The PDK used here is ASAP7 with modified .lib files: the timing, capacitance and power values were changed, while the .lef, .gds and wire RC files are unchanged. All results below are for the modified .lib, and differ from what the original PDK gives.

File: src/rtl/clock_set_controller.sv
// clock_set_controller: freezes the timekeeper, edits shadow h/m/s fields from buttons,
// then commits with a one-cycle load pulse or abandons the edit after an inactivity timeout.
module clock_set_controller #(
  parameter int HOUR_MAX    = 23,
  parameter int MIN_MAX     = 59,
  parameter int TIMEOUT_SEC = 10,
  parameter int TO_W        = 8
) (
  input  logic       i_clk,
  input  logic       i_reset,
  input  logic       i_mode_btn,
  input  logic       i_inc_btn,
  input  logic       i_dec_btn,
  input  logic       i_sec_tick,
  input  logic [4:0] i_cur_hours,
  input  logic [5:0] i_cur_minutes,
  input  logic [5:0] i_cur_seconds,
  output logic       o_run_en,
  output logic       o_load,
  output logic [4:0] o_set_hours,
  output logic [5:0] o_set_minutes,
  output logic [5:0] o_set_seconds,
  output logic [1:0] o_field,
  output logic       o_blink
);
  typedef enum logic [1:0] {RUN, EDIT_HR, EDIT_MIN, EDIT_SEC} state_t;
  state_t r_state, w_state_n;
  logic r_load, w_load_n, r_blink, w_blink_n;
  logic [4:0] r_hours, w_hours_n;
  logic [5:0] r_minutes, w_minutes_n, r_seconds, w_seconds_n;
  logic [TO_W-1:0] r_to_cnt, w_to_cnt_n, w_to_inc;
  logic w_btn, w_up, w_dn, w_capture, w_expire;

  // Values above mx (e.g. captured out-of-range time) wrap to 0 on inc and to mx on dec.
  function automatic logic [5:0] f_step(input logic [5:0] v, input logic [5:0] mx, input logic up, input logic dn);
    return up ? ((v >= mx) ? 6'd0 : v + 6'd1) : dn ? ((v == 6'd0 || v > mx) ? mx : v - 6'd1) : v;
  endfunction

  always_comb begin
    w_btn       = i_mode_btn | i_inc_btn | i_dec_btn;
    w_up        = i_inc_btn & ~i_dec_btn & ~i_mode_btn;
    w_dn        = i_dec_btn & ~i_inc_btn & ~i_mode_btn;
    w_capture   = (r_state == RUN) && i_mode_btn;
    w_to_inc    = r_to_cnt + 1'b1;
    w_expire    = (TIMEOUT_SEC != 0) && (r_state != RUN) && i_sec_tick && !w_btn && (w_to_inc == TO_W'(TIMEOUT_SEC));
    w_state_n   = i_mode_btn ? state_t'(r_state + 2'd1) : w_expire ? RUN : r_state;
    w_load_n    = (r_state == EDIT_SEC) && i_mode_btn;
    w_hours_n   = w_capture ? i_cur_hours : (r_state == EDIT_HR) ? 5'(f_step({1'b0, r_hours}, 6'(HOUR_MAX), w_up, w_dn)) : r_hours;
    w_minutes_n = w_capture ? i_cur_minutes : (r_state == EDIT_MIN) ? f_step(r_minutes, 6'(MIN_MAX), w_up, w_dn) : r_minutes;
    w_seconds_n = w_capture ? i_cur_seconds : (r_state == EDIT_SEC) ? f_step(r_seconds, 6'(MIN_MAX), w_up, w_dn) : r_seconds;
    w_to_cnt_n  = (w_btn || r_state == RUN || w_expire) ? '0 : i_sec_tick ? w_to_inc : r_to_cnt;
    w_blink_n   = (w_state_n == RUN) ? 1'b0 : (r_state == RUN) ? 1'b1 : r_blink ^ i_sec_tick;
  end

  always_ff @(posedge i_clk) begin
    if (i_reset) begin
      r_state   <= RUN;
      r_load    <= 1'b0;
      r_blink   <= 1'b0;
      r_hours   <= '0;
      r_minutes <= '0;
      r_seconds <= '0;
      r_to_cnt  <= '0;
    end else begin
      r_state   <= w_state_n;
      r_load    <= w_load_n;
      r_blink   <= w_blink_n;
      r_hours   <= w_hours_n;
      r_minutes <= w_minutes_n;
      r_seconds <= w_seconds_n;
      r_to_cnt  <= w_to_cnt_n;
    end
  end

  assign o_run_en      = (r_state == RUN);
  assign o_load        = r_load;
  assign o_set_hours   = r_hours;
  assign o_set_minutes = r_minutes;
  assign o_set_seconds = r_seconds;
  assign o_field       = r_state;
  assign o_blink       = r_blink;
endmodule

File: config.mk
export PLATFORM = asap7
export DESIGN_NAME = clock_set_controller
export DESIGN_NICKNAME = d
export VERILOG_FILES = /design/src/rtl/clock_set_controller.sv
export SDC_FILE = /design/constraint.sdc
export NUM_CORES = 1
export LEC_CHECK = 0
export BUFFER_PORTS_ARGS = -buffer_cell BUFx2_ASAP7_75t_R
export CORE_ASPECT_RATIO = 1.25
export CORE_MARGIN = 2.5
export CORE_UTILIZATION = 55
export CORNER = TC
export DETAILED_ROUTE_END_ITERATION = 10
export PLACE_DENSITY = 0.86
export RECOVER_POWER = 100
export SETUP_SLACK_MARGIN = 50.0
export SLEW_MARGIN = 20
export SYNTH_ARGS = -nofsm -noshare
export SYNTH_HDL_FRONTEND = slang
export SYNTH_SLANG_ARGS = --single-unit
export TC_NLDM_LIB_FILES = /design/modified/asap7sc7p5t_AO_RVT_TT_nldm_211120.lib /design/modified/asap7sc7p5t_INVBUF_RVT_TT_nldm_220122.lib /design/modified/asap7sc7p5t_OA_RVT_TT_nldm_211120.lib /design/modified/asap7sc7p5t_SIMPLE_RVT_TT_nldm_211120.lib /design/modified/asap7sc7p5t_SEQ_RVT_TT_nldm_220123.lib
File: constraint.sdc
# times in ps, capacitances in fF
create_clock -name i_clk -period 720 [get_ports i_clk]
set_input_delay 108 -clock i_clk [delete_from_list [all_inputs] [get_ports i_clk]]
set_output_delay 108 -clock i_clk [all_outputs]
set_load 1 [all_outputs]
File: asap7_excerpts/config.mk
# Some lines of asap7/config.mk
# The design's config.mk overrides what is set with ?=.
export DONT_USE_CELLS          = *x1p*_ASAP7* *xp*_ASAP7*
export DONT_USE_CELLS          += SDF* ICG*
export IO_PLACER_H             ?= M4
export IO_PLACER_V             ?= M5
export PLACE_DENSITY ?= 0.60
export MIN_ROUTING_LAYER       ?= M2
export MIN_CLK_ROUTING_LAYER   ?= M4
export MAX_ROUTING_LAYER       ?= M7
File: asap7_excerpts/tech.lef
# Some lines of asap7/lef/asap7_tech_1x_201209.lef
LAYER M2
  TYPE ROUTING ;
  DIRECTION HORIZONTAL ;
  WIDTH 0.018 ;
  PITCH 0.045 0.036 ;
END M2
LAYER M3
  TYPE ROUTING ;
  DIRECTION VERTICAL ;
  PITCH 0.036 ;
  WIDTH 0.018 ;
END M3
LAYER M4
  TYPE ROUTING ;
  DIRECTION HORIZONTAL ;
  PITCH 0.048 ;
  WIDTH 0.024 ;
END M4
LAYER M5
  TYPE ROUTING ;
  DIRECTION VERTICAL ;
  PITCH 0.048 ;
  WIDTH 0.024 ;
END M5
LAYER M6
  TYPE ROUTING ;
  DIRECTION HORIZONTAL ;
  PITCH 0.064 ;
  WIDTH 0.032 ;
END M6
LAYER M7
  TYPE ROUTING ;
  DIRECTION VERTICAL ;
  PITCH 0.064 ;
  WIDTH 0.032 ;
  TYPE ROUTING ;
  DIRECTION VERTICAL ;
END M7
# Some lines of asap7/lef/asap7sc7p5t_28_R_1x_220121a.lef
SITE asap7sc7p5t
  CLASS CORE ;
  SIZE 0.054 BY 0.270 ;
END asap7sc7p5t
File: asap7_excerpts/setRC.tcl
# Some lines of asap7/setRC.tcl
# Resistance in kohm and capacitance in fF, per um of wire. Final timing uses extracted values instead.
set_layer_rc -layer M2 -resistance 4.62311E-02 -capacitance 1.84542E-01
set_layer_rc -layer M3 -resistance 3.63251E-02 -capacitance 1.53955E-01
set_layer_rc -layer M4 -resistance 2.03083E-02 -capacitance 1.89434E-01
set_layer_rc -layer M5 -resistance 1.93005E-02 -capacitance 1.71593E-01
set_layer_rc -layer M6 -resistance 1.18619E-02 -capacitance 1.76146E-01
set_layer_rc -layer M7 -resistance 1.25311E-02 -capacitance 1.47030E-01
set_wire_rc -signal -resistance 3.23151E-02 -capacitance 1.73323E-01
set_wire_rc -clock -resistance 5.13971E-02 -capacitance 1.44549E-01
File: asap7_excerpts/modified/cells.lib
/* modified .lib: these are not the original PDK's values */
/* An excerpt, not the whole library; the values are the modified ones that the flow read. It holds,
   for a selection of cell families, the type with the most total area after synthesis. Some cells
   of the worst setup path after synthesis are included. Delay tables are given for some arcs of
   that path, cut to the rows and columns near its slews and loads. Where several tables fit an
   arc's edges, the slowest sets its delay; tables that set no delay on this path are left out. The
   other tables are samples, cut to their first index points. All files have the units and
   conditions of the first. Other cells, attributes and tables are omitted. */
/* /design/modified/asap7sc7p5t_AO_RVT_TT_nldm_211120.lib (modified) */
library (asap7sc7p5t_AO_RVT_TT_nldm_211120) {
  delay_model : table_lookup;
  capacitive_load_unit (1,ff);
  leakage_power_unit : "1pW";
  time_unit : "1ps";
  voltage_unit : "1V";
  input_threshold_pct_fall : 50;
  input_threshold_pct_rise : 50;
  nom_voltage : 0.7;
  output_threshold_pct_fall : 50;
  output_threshold_pct_rise : 50;
  slew_lower_threshold_pct_fall : 10;
  slew_lower_threshold_pct_rise : 10;
  slew_upper_threshold_pct_fall : 90;
  slew_upper_threshold_pct_rise : 90;
  lu_table_template (delay_template_7x7_x1) {
    variable_1 : input_net_transition;
    variable_2 : total_output_net_capacitance;
  }
  cell (AO21x1_ASAP7_75t_R) {
    area : 0.08748;
    leakage_power () {
      value : 106.773;
    }
    pin (Y) {
      direction : output;
      function : "(A1 * A2) + (B)";
      timing () {
        related_pin : "A1";
        timing_sense : positive_unate;
        timing_type : combinational;
        cell_rise (delay_template_7x7_x1) {
          index_1 ("5, 10, 20");
          index_2 ("0.72, 1.44");
          values ( \
            "22.0453, 26.3723", \
            "23.5102, 27.835", \
            "26.2009, 30.5303" \
          );
        }
      }
    }
    pin (A1) {
      direction : input;
      capacitance : 0.405898;
    }
    pin (A2) {
      direction : input;
      capacitance : 0.416115;
    }
    pin (B) {
      direction : input;
      capacitance : 0.416638;
    }
  }
}
/* /design/modified/asap7sc7p5t_INVBUF_RVT_TT_nldm_220122.lib (modified) */
library (asap7sc7p5t_INVBUF_RVT_TT_nldm_211120) {
  lu_table_template (delay_template_7x7_x1) {
    variable_1 : input_net_transition;
    variable_2 : total_output_net_capacitance;
  }
  cell (BUFx2_ASAP7_75t_R) {
    area : 0.0729;
    leakage_power () {
      value : 125.512;
    }
    pin (Y) {
      direction : output;
      function : "A";
      timing () {
        related_pin : "A";
        timing_sense : positive_unate;
        timing_type : combinational;
        cell_rise (delay_template_7x7_x1) {
          index_1 ("5, 10");
          index_2 ("2.88, 5.76");
          values ( \
            "18.4452, 23.8874", \
            "20.001, 25.5428" \
          );
        }
      }
    }
    pin (A) {
      direction : input;
      capacitance : 0.395366;
    }
  }
  cell (INVx1_ASAP7_75t_R) {
    area : 0.04374;
    leakage_power () {
      value : 50.6472;
    }
    pin (Y) {
      direction : output;
      function : "!A";
    }
    pin (A) {
      direction : input;
      capacitance : 0.421551;
    }
  }
  cell (INVx2_ASAP7_75t_R) {
    area : 0.05832;
    pin (Y) {
      direction : output;
      function : "!A";
      timing () {
        related_pin : "A";
        timing_sense : negative_unate;
        timing_type : combinational;
        cell_fall (delay_template_7x7_x1) {
          index_1 ("20, 40, 80");
          index_2 ("2.88, 5.76");
          values ( \
            "12.8476, 17.9256", \
            "17.102, 23.9892", \
            "22.677, 32.3141" \
          );
        }
      }
    }
    pin (A) {
      direction : input;
      capacitance : 0.811111;
    }
  }
}
/* /design/modified/asap7sc7p5t_OA_RVT_TT_nldm_211120.lib (modified) */
library (asap7sc7p5t_OA_RVT_TT_nldm_211120) {
  lu_table_template (delay_template_7x7_x1) {
    variable_1 : input_net_transition;
    variable_2 : total_output_net_capacitance;
  }
  power_lut_template (power_template_7x7_x1) {
    variable_1 : input_transition_time;
    variable_2 : total_output_net_capacitance;
  }
  cell (OA211x2_ASAP7_75t_R) {
    area : 0.11664;
    leakage_power () {
      value : 136.264;
    }
    pin (Y) {
      direction : output;
      function : "(A1 * B * C) + (A2 * B * C)";
      timing () {
        related_pin : "B";
        timing_sense : positive_unate;
        timing_type : combinational;
        when : "(A1 * A2 * C)";
        cell_fall (delay_template_7x7_x1) {
          index_1 ("10, 20, 40");
          index_2 ("1.44, 2.88, 5.76");
          values ( \
            "58.5683, 64.9962, 75.1566", \
            "63.8159, 70.2128, 80.4421", \
            "75.8872, 82.1995, 92.5097" \
          );
        }
      }
      timing () {
        related_pin : "B";
        timing_sense : positive_unate;
        timing_type : combinational;
        when : "(A1 * !A2 * C)";
        cell_rise (delay_template_7x7_x1) {
          index_1 ("20, 40");
          index_2 ("1.44, 2.88");
          values ( \
            "48.5767, 55.1593", \
            "56.0876, 62.5489" \
          );
        }
      }
      internal_power () {
        related_pin : "C";
        when : "(!A1 * A2 * B)";
        rise_power (power_template_7x7_x1) {
          index_1 ("5, 10, 20");
          index_2 ("1.44, 2.88");
          values ( \
            "0.171504, 0.177137", \
            "0.169708, 0.175468", \
            "0.168428, 0.173747" \
          );
        }
      }
    }
    pin (A1) {
      direction : input;
      capacitance : 0.47833;
    }
    pin (A2) {
      direction : input;
      capacitance : 0.50657;
    }
    pin (B) {
      direction : input;
      capacitance : 0.385936;
    }
    pin (C) {
      direction : input;
      capacitance : 0.396365;
    }
  }
}
/* /design/modified/asap7sc7p5t_SIMPLE_RVT_TT_nldm_211120.lib (modified) */
library (asap7sc7p5t_SIMPLE_RVT_TT_nldm_211120) {
  lu_table_template (delay_template_7x7_x1) {
    variable_1 : input_net_transition;
    variable_2 : total_output_net_capacitance;
  }
  power_lut_template (power_template_7x7_x1) {
    variable_1 : input_transition_time;
    variable_2 : total_output_net_capacitance;
  }
  cell (AND2x2_ASAP7_75t_R) {
    area : 0.08748;
    leakage_power () {
      value : 193.224;
    }
    pin (Y) {
      direction : output;
      function : "(A * B)";
      timing () {
        related_pin : "A";
        timing_sense : positive_unate;
        timing_type : combinational;
        cell_rise (delay_template_7x7_x1) {
          index_1 ("5, 10, 20");
          index_2 ("1.44, 2.88, 5.76");
          values ( \
            "19.4254, 23.0074, 29.2308", \
            "20.6363, 24.2075, 30.4549", \
            "22.944, 26.5091, 32.7406" \
          );
        }
      }
    }
    pin (A) {
      direction : input;
      capacitance : 0.372161;
    }
    pin (B) {
      direction : input;
      capacitance : 0.405268;
    }
  }
  cell (MAJx2_ASAP7_75t_R) {
    area : 0.13122;
    leakage_power () {
      value : 292.995;
    }
    pin (Y) {
      direction : output;
      function : "(A * B) + (A * C) + (B * C)";
      timing () {
        related_pin : "A";
        timing_sense : positive_unate;
        timing_type : combinational;
        cell_rise (delay_template_7x7_x1) {
          index_1 ("5, 10, 20");
          index_2 ("1.44, 2.88, 5.76");
          values ( \
            "25.0775, 29.5274, 37.083", \
            "26.7845, 31.2256, 38.7809", \
            "30.5278, 34.9515, 42.5058" \
          );
        }
      }
    }
    pin (A) {
      direction : input;
      capacitance : 0.490047;
    }
    pin (B) {
      direction : input;
      capacitance : 0.924722;
    }
    pin (C) {
      direction : input;
      capacitance : 0.786388;
    }
  }
  cell (NAND2x1_ASAP7_75t_R) {
    area : 0.08748;
    leakage_power () {
      value : 125.905;
    }
    pin (Y) {
      direction : output;
      function : "(!A) + (!B)";
      timing () {
        related_pin : "A";
        timing_sense : negative_unate;
        timing_type : combinational;
        cell_rise (delay_template_7x7_x1) {
          index_1 ("5, 10");
          index_2 ("0.72, 1.44, 2.88");
          values ( \
            "11.5186, 14.8088, 21.2263", \
            "13.4227, 16.8209, 23.217" \
          );
        }
      }
      internal_power () {
        related_pin : "B";
        rise_power (power_template_7x7_x1) {
          index_1 ("5, 10, 20");
          index_2 ("0.72, 1.44, 2.88");
          values ( \
            "0.141543, 0.147174, 0.151734", \
            "0.135975, 0.140386, 0.145489", \
            "0.130466, 0.133823, 0.138907" \
          );
        }
      }
    }
    pin (A) {
      direction : input;
      capacitance : 0.742637;
    }
    pin (B) {
      direction : input;
      capacitance : 0.742748;
    }
  }
  cell (NOR2x1_ASAP7_75t_R) {
    area : 0.08748;
    leakage_power () {
      value : 104.22;
    }
    pin (Y) {
      direction : output;
      function : "(!A * !B)";
    }
    pin (A) {
      direction : input;
      capacitance : 0.971319;
    }
    pin (B) {
      direction : input;
      capacitance : 0.986665;
    }
  }
  cell (NOR2x2_ASAP7_75t_R) {
    area : 0.1458;
    pin (Y) {
      direction : output;
      function : "(!A * !B)";
      timing () {
        related_pin : "A";
        timing_sense : negative_unate;
        timing_type : combinational;
        cell_rise (delay_template_7x7_x1) {
          index_1 ("20, 40");
          index_2 ("1.44, 2.88, 5.76, 11.52");
          values ( \
            "14.5071, 18.0491, 24.3261, 36.6742", \
            "17.9658, 22.2177, 29.6432, 42.479" \
          );
        }
      }
    }
    pin (A) {
      direction : input;
      capacitance : 1.87287;
    }
    pin (B) {
      direction : input;
      capacitance : 1.98931;
    }
  }
  cell (OR3x1_ASAP7_75t_R) {
    area : 0.08748;
    leakage_power () {
      value : 84.9564;
    }
    pin (Y) {
      direction : output;
      function : "(A) + (B) + (C)";
      timing () {
        related_pin : "A";
        timing_sense : positive_unate;
        timing_type : combinational;
        cell_rise (delay_template_7x7_x1) {
          index_1 ("5, 10, 20");
          index_2 ("0.72, 1.44");
          values ( \
            "11.8412, 14.5648", \
            "13.3326, 16.0511", \
            "15.8913, 18.6164" \
          );
        }
      }
    }
    pin (A) {
      direction : input;
      capacitance : 0.561934;
    }
    pin (B) {
      direction : input;
      capacitance : 0.525409;
    }
    pin (C) {
      direction : input;
      capacitance : 0.525681;
    }
  }
  cell (XNOR2x2_ASAP7_75t_R) {
    area : 0.16038;
    leakage_power () {
      value : 255.46;
    }
    pin (Y) {
      direction : output;
      function : "(A * B) + (!A * !B)";
      timing () {
        related_pin : "A";
        timing_sense : positive_unate;
        timing_type : combinational;
        when : "B";
        cell_rise (delay_template_7x7_x1) {
          index_1 ("5, 10");
          index_2 ("1.44, 2.88, 5.76");
          values ( \
            "27.9301, 32.6437, 40.7385", \
            "29.4028, 34.1157, 42.2121" \
          );
        }
      }
    }
    pin (A) {
      direction : input;
      capacitance : 0.632226;
    }
    pin (B) {
      direction : input;
      capacitance : 0.611226;
    }
  }
}
/* /design/modified/asap7sc7p5t_SEQ_RVT_TT_nldm_220123.lib (modified) */
library (asap7sc7p5t_SEQ_RVT_TT_nldm_220123) {
  lu_table_template (delay_template_7x7) {
    variable_1 : input_net_transition;
    variable_2 : total_output_net_capacitance;
  }
  power_lut_template (passive_power_template_7x1) {
    variable_1 : input_transition_time;
  }
  cell (DFFHQNx1_ASAP7_75t_R) {
    area : 0.2916;
    leakage_power () {
      value : 305.55;
    }
    pin (QN) {
      direction : output;
      function : "IQN";
      timing () {
        related_pin : "CLK";
        timing_sense : non_unate;
        timing_type : rising_edge;
        cell_rise (delay_template_7x7) {
          index_1 ("5, 10, 20");
          index_2 ("0.72, 1.44");
          values ( \
            "67.9841, 75.0498", \
            "70.4864, 77.5601", \
            "75.2109, 82.2866" \
          );
        }
      }
    }
    pin (CLK) {
      direction : input;
      capacitance : 0.346557;
      internal_power () {
        when : "(!D * !QN)";
        fall_power (passive_power_template_7x1) {
          index_1 ("5, 10");
          values ( \
            "0.56236, 0.558997" \
          );
        }
      }
    }
    pin (D) {
      direction : input;
      capacitance : 0.40794;
    }
    ff (IQN,IQNN) {
      clocked_on : "CLK";
      next_state : "!D";
    }
  }
}
(results with the modified .lib)
# ---- Word-level counts from Yosys, hierarchy flattened
# Index checks and enable logic that the tools add are counted.
# Widths: inputs -> output; s select.
dict set report totals {
  regBits 29
  inputBits 23
  output_inout_bits 22
  elab_cells 82
}
dict set report op_classes {
  n_addsub 8
  order_cmp 6
  eq_ne 4
  n_mux 21
  bitwise_logic 10
  n_reduce_logical 26
}
# cell n
set ops {}
lappend ops {{$mux 6} 12}
lappend ops {{$mux 5} 6}
lappend ops {{$add 6x1->6 const B} 2}
lappend ops {{$ge 6x6->1 const B} 2}
lappend ops {{$gt 6x6->1 const B} 2}
lappend ops {{$logic_not 6->1} 2}
lappend ops {{$sub 6x1->6 const B} 2}
lappend ops {{$add 8x1->8 const B} 1}
lappend ops {{$eq 8x4->1 const B} 1}
lappend ops {{$reduce_bool 2->1} 4}
lappend ops {{$reduce_and 2->1} 3}
lappend ops {{$add 5x1->5 const B} 1}
lappend ops {{$ge 5x5->1 const B} 1}
lappend ops {{$gt 5x5->1 const B} 1}
lappend ops {{$logic_and 1x1->1} 5}
lappend ops {{$logic_not 5->1} 1}
lappend ops {{$logic_or 1x1->1} 5}
lappend ops {{$sub 5x1->5 const B} 1}
lappend ops {{$and 1x1->1} 4}
lappend ops {{$eq 2x2->1 const B} 2}
lappend ops {{$logic_not 2->1} 2}
lappend ops {{$mux 2} 2}
lappend ops {{$reduce_or 2->1} 2}
lappend ops {{$not 1->1} 3}
lappend ops {{other kinds (7)} 8}

# ---- Logic depth before layout (Yosys ltp)
dict set report depth {
  ltp_word 9
  ltp_mapped 8
  mapped_depth_nobuf 5
}

# ---- Least setup slack after synthesis
# Ideal clock, no wire load.
dict set report synth_path {
  path_kind {input to register}
  from {input i_inc_btn}
  to {register r_to_cnt[3]}
  t_arrival_ps 347.9
  slack_ps 341.6
  stages 6
  cell_sequence {BUFx2 > INVx2 > OA211x2 > OA211x2 > NOR2x2 > OA211x2}
}
dict set report synth_via {
  elab_chain_cells 7
}
# item line
set synth_rtl {}
lappend synth_rtl {{from (decl)} 12} ;# input logic i_inc_btn,
lappend synth_rtl {{$or 1x1->1 * (2 in a row)} 40} ;# w_btn = i_mode_btn | i_inc_btn | i_dec_btn;
lappend synth_rtl {{$logic_not 1->1} 45} ;# w_expire = (TIMEOUT_SEC != 0) && (r_state != RUN) && i_sec_tick && !w_btn && (w_to_inc == TO_W'(TIMEOUT_SEC));
lappend synth_rtl {{$logic_and 1x1->1 (2 in a row)} 45}
lappend synth_rtl {{$logic_or 1x1->1 *} 51} ;# w_to_cnt_n = (w_btn || r_state == RUN || w_expire) ? '0 : i_sec_tick ? w_to_inc : r_to_cnt;
lappend synth_rtl {{$reduce_or 2->1 (no source line) *} --}
lappend synth_rtl {{to (signal assigned)} 71} ;# r_to_cnt <= w_to_cnt_n;
lappend synth_rtl {{to (decl)} 31} ;# logic [TO_W-1:0] r_to_cnt, w_to_cnt_n, w_to_inc;
# Mark *: on every way between the ends. The rest lies on a longest branch, timed or not.
# A chain may end at the register's enable or synchronous reset.

# ---- Final worst setup path
dict set report layout_path {
  from {register r_state[1], in the netlist o_field[1]}
  to {register r_to_cnt[3]}
}
dict set report layout_via {
  elab_chain_cells 6
}
# item line
set layout_rtl {}
lappend layout_rtl {{from (decl)} 27} ;# state_t r_state, w_state_n;
lappend layout_rtl {{from (signal assigned)} 65} ;# r_state <= w_state_n;
lappend layout_rtl {{$reduce_bool 2->1} 45}
lappend layout_rtl {{$logic_and 1x1->1 (3 in a row)} 45}
lappend layout_rtl {{$logic_or 1x1->1 *} 51}
lappend layout_rtl {{$reduce_or 2->1 (no source line) *} --}
# Marks and branches as above.

# ---- Cells and area after synthesis, for the excerpt's cell types
# lib_cell n total_area_um2
set synth_cell_usage {}
lappend synth_cell_usage {DFFHQNx1 29 8.456}
lappend synth_cell_usage {OA211x2 19 2.216}
lappend synth_cell_usage {NAND2x1 25 2.187}
lappend synth_cell_usage {BUFx2 25 1.822}
lappend synth_cell_usage {XNOR2x2 10 1.604}
lappend synth_cell_usage {AO21x1 17 1.487}
lappend synth_cell_usage {INVx1 34 1.487}
lappend synth_cell_usage {OR3x1 17 1.487}
lappend synth_cell_usage {AND2x2 16 1.400}
lappend synth_cell_usage {NOR2x1 5 0.437}
lappend synth_cell_usage {NOR2x2 2 0.292}
lappend synth_cell_usage {INVx2 4 0.233}
lappend synth_cell_usage {MAJx2 1 0.131}
lappend synth_cell_usage {{other types (23)} 98 11.504}
lappend synth_cell_usage {total 302 34.744}

# ---- Worst setup path after synthesis, arc by arc
# Ideal clock, no wire load.
dict set report synth_launch {
  path_kind {input to register}
  input_arrival_ps 108.0
}
# lib_cell arc edge_in_out input_transition_ps load_fF arc_delay_ps out_arrival_ps
set synth_arcs {}
lappend synth_arcs {BUFx2 {A to Y} {rise to rise} 0.0 4.88 20.6 128.6}
lappend synth_arcs {INVx2 {A to Y} {rise to fall} 22.6 3.57 14.7 143.3}
lappend synth_arcs {OA211x2 {B to Y} {fall to fall} 16.6 1.12 60.6 203.9}
lappend synth_arcs {OA211x2 {B to Y} {fall to fall} 23.1 3.88 75.6 279.5}
lappend synth_arcs {NOR2x2 {A to Y} {fall to rise} 37.8 3.24 22.7 302.1}
lappend synth_arcs {OA211x2 {B to Y} {rise to rise} 25.0 0.41 45.8 347.9}
dict set report synth_path_end {
  t_arrival_ps 347.9
  t_required_ps 689.5
  slack_ps 341.6
}

(results with the modified .lib)
==> flow_summary.json <==
{
  "detail-route-antenna-nets": 0,
  "worst_ep_required_time_ps": 746,
  "period_share": 0.559,
  "chipHeight_um": 13.9,
  "synthAdderAreaFrac": 0.00378,
  "cts_made_buffers": 5,
  "syn_inst": 302,
  "grt_start_max_net_pins": 22,
  "status": "finished clean",
  "netlist_area_um2": 34.7,
  "hold_path.startpoint": "i_reset",
  "viasPerCell": 6.98,
  "drive_above_1_share": 0.381,
  "number_of_instances_on_the_worst_hold_path": 2,
  "cts_hold_buffers": 0,
  "grt_setup_unrepaired": "no",
  "routed_wire_length_per_instance_um": 1.90,
  "vdd_ir_drop_max_v": 0.000819,
  "clkSinkCount": 29,
  "final_core_util": 0.636,
  "r2r_setup_slack_ps": 317,
  "final_critical_path_setup_slack_ps": 317,
  "synth_flop_cell": "DFFHQNx1_ASAP7_75t_R",
  "max_freq_mhz": 2480,
  "core_region_um2": 60.7,
  "main_combinational_cell_family_by_area_after_synthesis": "simple AND/OR/NAND/NOR gates",
  "die_w_um": 12.1,
  "wl_m2_um": 260,
  "regToRegEndpoint": "r_to_cnt[3]",
  "syn2layout_area_growth_pct": 11.1,
  "power_per_cell_area_nw_per_um2": 3510,
  "post-route-min-period_ps": 403,
  "area_of_the_die_um2": 168,
  "finalWeightedCongestion": 0.545,
  "synth_cell_type_count": 36,
  "worstPathMaxFanout": 9,
  "synth_xor_xnor_area_share": 0.0739,
  "num_rows": 32,
  "yosys_register_bits": 29,
  "ys_top_cells_by_count": "INVx1_ASAP7_75t_R (34), DFFHQNx1_ASAP7_75t_R (29), BUFx2_ASAP7_75t_R (25), NAND2x1_ASAP7_75t_R (25), OA211x2_ASAP7_75t_R (19)",
  "tritoncts": "done",
  "dr_total_vias": 2738,
  "finClkSkew_ps": 2.97,
  "htree_num_levels": 2,
  "worst_hold_path.endpoint": "o_set_seconds[0]",
  "highest_layer": "M5",
  "drc": 0,
  "netlist.area_leader.share": 0.243,
  "setup.worst_path.start_class": "flip-flop",
  "path_class": "reg -> reg",
  "slew_viol_final": 0,
  "clkLatencyLatePin_ps": 40,
  "fin_hold_ws_ps": 84.6,
  "clock-root-buffer": "BUFx2_ASAP7_75t_R",
  "rr_startpoint": "o_field[1]",
  "dr_wl_m4_um": 92,
  "synth_area_leaders": "DFFHQNx1_ASAP7_75t_R (24%), OA211x2_ASAP7_75t_R (6.4%), NAND2x1_ASAP7_75t_R (6.3%), BUFx2_ASAP7_75t_R (5.2%), XNOR2x2_ASAP7_75t_R (4.6%)",
  "grt_pass1_wl_um": 1200,
  "final_design_area_excluding_fillers_um2": 38.6,
  "synth.yosys.seq_area_share": 0.243,
  "initial_core_util": 0.573,
  "place_hpwl_um": 589,
  "post_route_setup_tns_ps": 0,
  "finalHoldViolations": 0,
  "final-setup-viol-count": 0,
  "grt-ovfl-total": 0,
  "cts_setup_buffers": 0,
  "ios": 45,
  "wl_m3_um": 352,
  "clkTransAtPathRegs_ps": 23,
  "detail_route.first_pass.iterations": 4,
  "leakage_nw": 34.1,
  "max-slew-margin-rel": 0.479,
  "most_common_cell_in_the_synthesized_netlist": "INVx1_ASAP7_75t_R",
  "synth_area_leader_cell": "DFFHQNx1_ASAP7_75t_R",
  "num_antenna_cells": 0,
  "async_flop_share": 0,
  "synth_fp_nets": 325,
  "place_ws_ps": 294,
  "syn-mean-instance-area_um2": 0.115,
  "max_cap_viol": 0,
  "synth-compound-area-share": 0.273,
  "clock_path_buffers": 2,
  "iteration_0_drc_markers": 63,
  "num-nets-final": 350,
  "postRouteWirelength_um": 746,
  "detailed_place.area_um2": 37.9,
  "worstHoldPathType": "in -> reg",
  "arrival_ps": 429,
  "grt_pass1_vias": 2548,
  "end_kind": "flip-flop",
  "yosys.area_share.simple": 0.302,
  "worst_slew_pin_slew_ps": 167,
  "ff2ff_path_depth": 5,
  "grt_util_all_layers": 0.0529,
  "io_buffer_count": 44,
  "synth_warnings": 1,
  "postcts_resize_cnt": 0
}
==> through the flow <==
stage,total power [mW],instances
after global routing,0.141,392
after CTS,0.136,392
after global placement,0.108,384
final,0.135,392
after detailed placement,0.109,384
after floorplan,0.102,302
==> where the power goes <==
| group | leakage (nW) | switching, mW | internal, mW |
|---|---|---|---|
| Sequential | 8.62 | 0.00696 | 0.0513 |
| Clock | 0.941 | 0.0134 | 0.0152 |
| Combinational | 24.5 | 0.0203 | 0.0283 |
==> placed cells by master, fill, tap and decap left out, drive strengths merged, types with 4 or more instances in the layout <==
cell / netlist / layout
BUF: 26 / 52
OR2: 6 / 6
DFFHQN: 29 / 29
OR4: 9 / 9
XOR2: 6 / 6
NAND2: 25 / 25
OA211: 19 / 19
AND4: 5 / 5
INV: 38 / 38
AND5: 5 / 5
AOI21: 4 / 4
AO32: 5 / 5
AND2: 16 / 16
OA21: 11 / 11
NOR2: 7 / 7
XNOR2: 10 / 10
AND3: 15 / 15
OAI21: 8 / 8
AOI22: 7 / 7
AO21: 17 / 17
OR3: 17 / 17
==> registers in the layout, summed over array words and instances (netlist names) <==
signal	flops
r_to_cnt	8
o_set_hours	5
o_field	2
o_set_seconds	6
o_load	1
o_blink	1
o_set_minutes	6
==> kinds of logic (layout without fill, tap and decap cells) <==
| kind of cell | Yosys count | after routing |
|---|---|---|
| AO/OA/AOI/OAI | 81 | 81 |
| AND/OR/NAND/NOR | 111 | 111 |
| flip-flops | 29 | 29 |
| buffers and inverters | 64 | 90 |
| XOR/XNOR | 16 | 16 |
| adder cells (fa/ha/maj) | 1 | 1 |
==> how the worst max path moves through the flow <==
| stage | from | end | slack, ps | depth (start not counted) |
|---|---|---|---|---|
| after floorplan | i_inc_btn | r_to_cnt[3] | 342 | 6 |
| after global placement | i_mode_btn | r_to_cnt[3] | 299 | 6 |
| after detailed placement | i_mode_btn | r_to_cnt[3] | 294 | 6 |
| after CTS | o_field[1] | r_to_cnt[3] | 346 | 5 |
| after global routing | o_field[1] | r_to_cnt[3] | 304 | 5 |
| final | o_field[1] | r_to_cnt[3] | 317 | 5 |
==> worst max-delay path: stages (launching register included) <==
cell,delay (ps)
DFFHQNx1_ASAP7_75t_R,115
INVx1_ASAP7_75t_R,41
OA211x2_ASAP7_75t_R,67
OA211x2_ASAP7_75t_R,75
NOR2x1_ASAP7_75t_R,35
OA211x2_ASAP7_75t_R,54
==> layout make-up <==
| type | count | area [um2] |
|---|---|---|
| Clock buffer | 8 | 0.846 |
| Fill cell | 383 | 22.1 |
| Inverter | 38 | 1.68 |
| Multi-Input combinational cell | 209 | 22.5 |
| Sequential cell | 29 | 8.46 |
| Tap cell | 64 | 1.87 |
| Timing Repair Buffer | 44 | 3.21 |
==> metal layers <==
layer / track usage / up-vias
M7: 0 / -
M6: 0 / 0
M5: 0.0241 / 0
M4: 0.0246 / 26
M3: 0.103 / 153
M2: 0.107 / 1445
M1: - / 1114
(Power assumes the default switching activity.)
